--- src/rtl/inst_fetcher_pkg.sv ---
// Shared constants and types for the instruction fetch front end.
// Opcode encodings follow the RV32I base ISA.
package inst_fetcher_pkg;

   localparam logic [6:0] LD_TYPE   = 7'b0000011;
   localparam logic [6:0] S_TYPE    = 7'b0100011;
   localparam logic [6:0] OP_JAL    = 7'b1101111;
   localparam logic [6:0] OP_JALR   = 7'b1100111;
   localparam logic [6:0] OP_BRANCH = 7'b1100011;

   localparam int IQ_INST_W  = 32;
   localparam int IQ_PC_W    = 32;
   localparam int IQ_ENTRY_W = IQ_INST_W + IQ_PC_W + 1 + IQ_PC_W;

   typedef enum logic [0:0] {
      S_FETCH     = 1'b0,
      S_JALR_WAIT = 1'b1
   } fetch_state_e;

   typedef struct packed {
      logic [IQ_INST_W-1:0] inst;
      logic [IQ_PC_W-1:0]   pc;
      logic                 pred_taken;
      logic [IQ_PC_W-1:0]   pred_pc;
   } iq_entry_t;

endpackage

--- src/rtl/inst_fetcher_inst_queue.sv ---
// Circular FIFO of predicted instruction entries between fetch and decode.
// Head entry is presented combinationally; an empty queue presents all zeros.
module inst_queue
   import inst_fetcher_pkg::*;
#(
   parameter int ADDR_W = 3
)
(
   input  logic            clk_in,
   input  logic            rst_in,
   input  logic            clear,
   input  logic            push,
   input  logic            pop,
   input  iq_entry_t       wr_data,
   output iq_entry_t       rd_data,
   output logic [ADDR_W:0] count
);

   localparam int DEPTH = 1 << ADDR_W;
   localparam logic [ADDR_W:0] DEPTH_C = (ADDR_W+1)'(DEPTH);

   iq_entry_t         mem_r [DEPTH];
   logic [ADDR_W-1:0] head_r;
   logic [ADDR_W-1:0] tail_r;
   logic [ADDR_W:0]   count_r;
   logic              empty_s;
   logic              full_s;
   logic              pop_s;

   assign empty_s = (count_r == (ADDR_W+1)'(0));
   assign full_s  = (count_r == DEPTH_C);
   assign pop_s   = pop && !empty_s;
   assign count   = count_r;

   // Storage array; contents need no reset because reads are masked when empty.
   always_ff @(posedge clk_in) begin
      if (push) begin
         mem_r[tail_r] <= wr_data;
      end
   end

   // Pointers wrap naturally; count tracks the simultaneous push/pop case.
   always_ff @(posedge clk_in or posedge rst_in) begin
      if (rst_in) begin
         head_r  <= ADDR_W'(0);
         tail_r  <= ADDR_W'(0);
         count_r <= (ADDR_W+1)'(0);
      end else if (clear) begin
         head_r  <= ADDR_W'(0);
         tail_r  <= ADDR_W'(0);
         count_r <= (ADDR_W+1)'(0);
      end else begin
         if (push) begin
            tail_r <= tail_r + ADDR_W'(1);
         end
         if (pop_s) begin
            head_r <= head_r + ADDR_W'(1);
         end
         case ({push, pop_s})
            2'b10:   count_r <= count_r + (ADDR_W+1)'(1);
            2'b01:   count_r <= count_r - (ADDR_W+1)'(1);
            default: count_r <= count_r;
         endcase
      end
   end

   // Head read, forced to zero when nothing is queued.
   always_comb begin
      rd_data = iq_entry_t'({IQ_ENTRY_W{1'b0}});
      if (!empty_s) begin
         rd_data = mem_r[head_r];
      end else begin
         rd_data = iq_entry_t'({IQ_ENTRY_W{1'b0}});
      end
   end

   inst_queue_chk #(.ADDR_W(ADDR_W)) u_chk (
      .clk_in (clk_in),
      .rst_in (rst_in),
      .push   (push),
      .full   (full_s)
   );

endmodule

--- src/rtl/inst_queue_chk.sv ---
// Simulation-only checks on the instruction queue handshake.
module inst_queue_chk
#(
   parameter int ADDR_W = 3
)
(
   input logic clk_in,
   input logic rst_in,
   input logic push,
   input logic full
);

   // The fetcher never has a request outstanding when the queue is full.
   a_no_push_when_full: assert property (@(posedge clk_in) disable iff (rst_in) !(push && full))
      else $error("inst_queue: push while full (ADDR_W=%0d)", ADDR_W);

endmodule

--- src/rtl/inst_fetcher.sv ---
// Instruction fetch front end: one outstanding fetch, static next-PC prediction,
// and an instruction queue feeding the decoder.
module inst_fetcher
   import inst_fetcher_pkg::*;
#(
   parameter int          IQ_ADDR_W = 3,
   parameter logic [31:0] RESET_PC  = 32'h0
)
(
   input  logic        clk_in,
   input  logic        rst_in,
   input  logic        rdy_in,
   input  logic        rob_clear_up,
   input  logic [31:0] rob_new_pc,
   input  logic        jalr_resolved,
   input  logic [31:0] jalr_target,
   output logic        should_fetch,
   output logic [31:0] pc,
   input  logic        fetch_ready,
   input  logic [31:0] inst,
   input  logic [31:0] inst_addr,
   output logic        iq_valid,
   output logic [31:0] iq_inst,
   output logic [31:0] iq_pc,
   output logic        iq_pred_taken,
   output logic [31:0] iq_pred_pc,
   input  logic        dec_pop
);

   localparam logic [IQ_ADDR_W:0] IQ_DEPTH = (IQ_ADDR_W+1)'(1) << IQ_ADDR_W;

   fetch_state_e       state_r;
   logic [31:0]        fetch_pc_r;
   logic [IQ_ADDR_W:0] iq_count_s;
   logic               accept_s;
   logic               pop_s;
   logic               is_jalr_s;
   logic               pred_taken_s;
   logic [31:0]        pred_pc_s;
   logic [31:0]        j_imm_s;
   logic [31:0]        b_imm_s;
   iq_entry_t          push_entry_s;
   iq_entry_t          head_s;

   // Requests stay asserted while waiting: count cannot grow until a response lands.
   assign should_fetch = !rst_in && (state_r == S_FETCH) && (iq_count_s < IQ_DEPTH);
   assign pc           = fetch_pc_r;

   assign accept_s = rdy_in && !rob_clear_up && fetch_ready
                     && (state_r == S_FETCH) && (inst_addr == fetch_pc_r);
   assign pop_s    = rdy_in && !rob_clear_up && dec_pop;

   // Static prediction: JAL taken, backward branch taken, JALR stalls fetch.
   always_comb begin
      j_imm_s      = {{12{inst[31]}}, inst[19:12], inst[20], inst[30:21], 1'b0};
      b_imm_s      = {{20{inst[31]}}, inst[7], inst[30:25], inst[11:8], 1'b0};
      pred_taken_s = 1'b0;
      pred_pc_s    = inst_addr + 32'd4;
      is_jalr_s    = 1'b0;
      case (inst[6:0])
         OP_JAL: begin
            pred_taken_s = 1'b1;
            pred_pc_s    = inst_addr + j_imm_s;
         end
         OP_BRANCH: begin
            if (inst[31]) begin
               pred_taken_s = 1'b1;
               pred_pc_s    = inst_addr + b_imm_s;
            end else begin
               pred_taken_s = 1'b0;
               pred_pc_s    = inst_addr + 32'd4;
            end
         end
         OP_JALR: begin
            is_jalr_s = 1'b1;
         end
         default: begin
            pred_taken_s = 1'b0;
            pred_pc_s    = inst_addr + 32'd4;
         end
      endcase
   end

   assign push_entry_s = '{inst: inst, pc: inst_addr, pred_taken: pred_taken_s, pred_pc: pred_pc_s};

   // Fetch sequencing; a ROB flush overrides everything, including a frozen pipeline.
   always_ff @(posedge clk_in or posedge rst_in) begin
      if (rst_in) begin
         state_r    <= S_FETCH;
         fetch_pc_r <= RESET_PC;
      end else if (rob_clear_up) begin
         state_r    <= S_FETCH;
         fetch_pc_r <= rob_new_pc;
      end else if (!rdy_in) begin
         state_r    <= state_r;
         fetch_pc_r <= fetch_pc_r;
      end else begin
         case (state_r)
            S_FETCH: begin
               if (accept_s && is_jalr_s) begin
                  state_r <= S_JALR_WAIT;
               end else if (accept_s) begin
                  fetch_pc_r <= pred_pc_s;
               end else begin
                  state_r <= S_FETCH;
               end
            end
            S_JALR_WAIT: begin
               if (jalr_resolved) begin
                  fetch_pc_r <= jalr_target;
                  state_r    <= S_FETCH;
               end else begin
                  state_r <= S_JALR_WAIT;
               end
            end
            default: begin
               state_r <= S_FETCH;
            end
         endcase
      end
   end

   inst_queue #(.ADDR_W(IQ_ADDR_W)) u_iq (
      .clk_in  (clk_in),
      .rst_in  (rst_in),
      .clear   (rob_clear_up),
      .push    (accept_s),
      .pop     (pop_s),
      .wr_data (push_entry_s),
      .rd_data (head_s),
      .count   (iq_count_s)
   );

   assign iq_valid      = (iq_count_s != (IQ_ADDR_W+1)'(0));
   assign iq_inst       = head_s.inst;
   assign iq_pc         = head_s.pc;
   assign iq_pred_taken = head_s.pred_taken;
   assign iq_pred_pc    = head_s.pred_pc;

endmodule

--- config.mk ---
export PLATFORM = asap7
export DESIGN_NAME = inst_fetcher
export DESIGN_NICKNAME = d
export VERILOG_FILES = /design/src/rtl/inst_fetcher_pkg.sv /design/src/rtl/inst_fetcher_inst_queue.sv /design/src/rtl/inst_queue_chk.sv /design/src/rtl/inst_fetcher.sv
export SDC_FILE = /design/constraint.sdc
export NUM_CORES = 1
export LEC_CHECK = 0
export BUFFER_PORTS_ARGS = -buffer_cell BUFx4_ASAP7_75t_R
export CELL_PAD_IN_SITES_DETAIL_PLACEMENT = 1
export CELL_PAD_IN_SITES_GLOBAL_PLACEMENT = 2
export CORE_MARGIN = 1
export CORE_UTILIZATION = 41
export CORNER = TC
export CTS_CLUSTER_SIZE = 24
export DETAILED_ROUTE_END_ITERATION = 8
export PLACE_DENSITY_LB_ADDON = 0.2
export SYNTH_ARGS = -nofsm -noshare
export SYNTH_HDL_FRONTEND = slang
export SYNTH_SLANG_ARGS = --single-unit
--- constraint.sdc ---
# times in ps, capacitances in fF
create_clock -name clk_in -period 521 [get_ports clk_in]
set_clock_uncertainty 10 [all_clocks]
set_input_delay 78.15 -clock clk_in [delete_from_list [all_inputs] [get_ports clk_in]]
set_output_delay 78.15 -clock clk_in [all_outputs]
set_load 0.5 [all_outputs]
==> impl_metrics.tcl <==
set metrics [dict create \
    status "finished with violations" \
    violations "slew limit, setup timing" \
    cts_inserted_buffers 47 \
    finalCriticalPeriod_ps 560.9 \
    die_w_um 41.79 \
    cts_tree "done" \
    drtIter0Drc 1002 \
    firstDrtPassIters 5 \
    dp_hpwl_mm 13.97 \
    m3_usage_pct 26.48 \
    synth_common_cells "NAND2x1, DFFHQNx1, OA21x2, INVx1, OA211x2" \
    viasPerCell 8.393 \
    register_area_um2 240.2 \
    grt_overflow_total 0 \
    grtUsageTotal_pct 13.09 \
    drt-total-wl_mm 19.98 \
    r2r_slack_ps 9 \
    dp.cells 5745 \
    postRouteAntennaNets 0 \
    gr-usage-m2_pct 32.04 \
    ys_ff_latch 811 \
    start_util_pct 41.14 \
    cp_max_fo 96 \
    tightest_slew_ps 361.8 \
    power_density_nw_per_um2 5691 \
    rsz0062_at_grt "true" \
    yosysSeqAreaShare_pct 37.02 \
    num_antenna_cells 0 \
    synth-main-ff-cell "DFFHQNx1" \
    yosysTopAreaCell "DFFHQNx1" \
    area_growth_pct 9.864 \
    r2r_start "pc[17]" \
    yosys_warnings 1 \
    setup_viol 41 \
    fin_ws_ps -39.91 \
    hold_violations 0 \
    worst-r2r-cell-count 11 \
    cts.sinks 811 \
    ios 266 \
    port_buffers 265 \
    grt_pass1_wl_mm 27.92 \
    drv_cap 0 \
    syn_area_per_cell_um2 0.1233 \
    via_count 49380 \
    final_layout_size_suffix_gt1_share_pct 39.56 \
    multi_input_area_um2 350.9 \
    clk_latency_ps 106 \
    synthTopCellsByArea "DFFHQNx1, NAND2x1, OA21x2, OA211x2, AO21x1" \
    wl_per_cell_um 3.395 \
    final.period_utilization_pct 107.7 \
    drv_slew 28 \
    grt_max_degree 97 \
    finalNetCount 5620 \
    final_cells 5883 \
    htree_levels 2 \
    crit_path_start_kind "flop" \
    grt_pass1_vias 43360 \
    clk_pin_slew_ps 18 \
    place_ws_ps -4.804 \
    required_ps 433 \
    synth.most_common_cell "NAND2x1" \
    clockBufferDepth 3 \
    gr-max-usage-layer "M2" \
    relSlewSlack_pct -13.07 \
    rows 147 \
    async_reset_ff_share_pct 5.302 \
    grt_use_m4_pct 2.579 \
    die_y_um 41.79 \
    synth_area_um2 649.0 \
    worstSetupPathType "flop to output pin" \
    yosysUniqueCellTypes 51 \
    cp.arrival_ps 473 \
    syn_inst 5263 \
    fmax_mhz 1783 \
    cp-end-kind "output pin" \
    gp_congestion 0.5968 \
    yosysTopAreaCellShare_pct 34.51 \
    p_leak_nw 777.5 \
    cts_root_buf "BUFx8" \
    vdd_drop_max_v 0.003953 \
    drc 0 \
    core_um2 1577 \
    fillers 10020 \
    r2r-end "u_iq.mem_r[3][40]" \
    die-area_um2 1746 \
    hp-class "input pin to async pin" \
]
-- critical path, cell delays in order (launching register included) --
cell and delay (ps):
DFFASRHQNx1 73, BUFx10 46, OR3x1 73, OA211x2 39, BUFx4 28
-- placed cells by master (no fill, tap or decap), types with 34 or more instances in the layout --
cell | synthesis | final
BUFx6f | 7 | 112
TIEHIx1 | 1 | 43
BUFx3 | 62 | 172
OR4x1 | 35 | 34
OA211x2 | 429 | 429
AO21x1 | 356 | 356
BUFx16f | 0 | 50
XOR2x2 | 61 | 61
AND2x2 | 146 | 146
BUFx2 | 408 | 38
DFFHQNx1 | 768 | 768
OR2x2 | 72 | 72
OA21x2 | 616 | 616
AND3x1 | 118 | 112
INVx1 | 478 | 474
OR3x1 | 228 | 228
BUFx4 | 0 | 255
DFFASRHQNx1 | 43 | 43
XNOR2x2 | 67 | 67
NAND2x1 | 898 | 872
NOR2x1 | 210 | 210
-- flip-flops by register name, summed over array words and instances (netlist names) --
name and count:
state_r 1, u_iq.head_r 3, pc 32, u_iq.tail_r 3, u_iq.count 4, u_iq.mem_r 768
-- power by group --
| group | leakage [nW] | switching [mW] | internal, mW |
|---|---|---|---|
| registers | 171 | 0.0163 | 1.84 |
| logic | 576 | 0.375 | 0.379 |
| clock network | 30.3 | 0.685 | 0.765 |
-- through the flow --
stage / util [%] / cell area (um^2) / power (mW) / hold slack, ps / TNS [ps]
final: 45.20 / 713.0 / 4.057 / 9.384 / -913.5
after global routing: 45.20 / 713.0 / 4.144 / 1.771 / -1782
after CTS: 44.88 / 707.9 / 4.058 / 0.007827 / 0
after detailed placement: 43.32 / 683.3 / 2.642 / 50.28 / -20.33
after global placement: 43.32 / 683.3 / 2.641 / 49.40 / -21.89
after floorplan: - / 650.8 / 2.358 / 47.37 / 0
-- worst max path at each step --
stage | startpoint | to | slack [ps]
2_1_floorplan | inst_addr[0] | u_iq.count[3] | 29
3_3_place_gp | inst_addr[17] | u_iq.mem_r[6][9] | -5
3_5_place_dp | inst_addr[17] | u_iq.mem_r[6][10] | -5
4_1_cts | u_iq.head_r[1] | iq_pc[29] | 0.04
5_1_grt | u_iq.head_r[2] | iq_inst[4] | -59
6_report | u_iq.head_r[2] | iq_inst[4] | -40
-- per-layer routing --
| metal | routed length [um] | vias up |
|---|---|---|
| M1 | - | 17970 |
| M2 | 8200 | 28590 |
| M3 | 9479 | 2511 |
| M4 | 1725 | 302 |
| M5 | 548 | 4 |
| M6 | 5 | 2 |
| M7 | 16 | - |
-- cells by family after synthesis --
logic type               synth area share [%]
adder cells (fa/ha/maj)                0.3707
AO/OA/AOI/OAI                           25.59
other                                0.006740
buffers and inverters                   9.170
AND/OR/NAND/NOR                         24.46
XOR/XNOR                                3.379
flip-flops                              37.02
-- timing repair --
action	in CTS	in global routing
pin swaps	8	46
hold buffers	32	0
setup endpoints to repair	97	75
resized for setup	35	78
setup buffers	7	4
cloned	3	10
endpoints found under the hold margin	126	0
-- final cells by class --
cell class | instances | share of cell area (%)
multi-input cells | 3486 | 49.22
flip-flops and latches | 811 | 33.69
repair buffers | 611 | 9.494
inverters | 479 | 2.963
clock buffers | 73 | 2.654
well taps | 368 | 1.505
tie cells | 43 | 0.2638
clock inverters | 10 | 0.1840
repair inverters | 2 | 0.02454
Power figures use the tool's default switching activity.
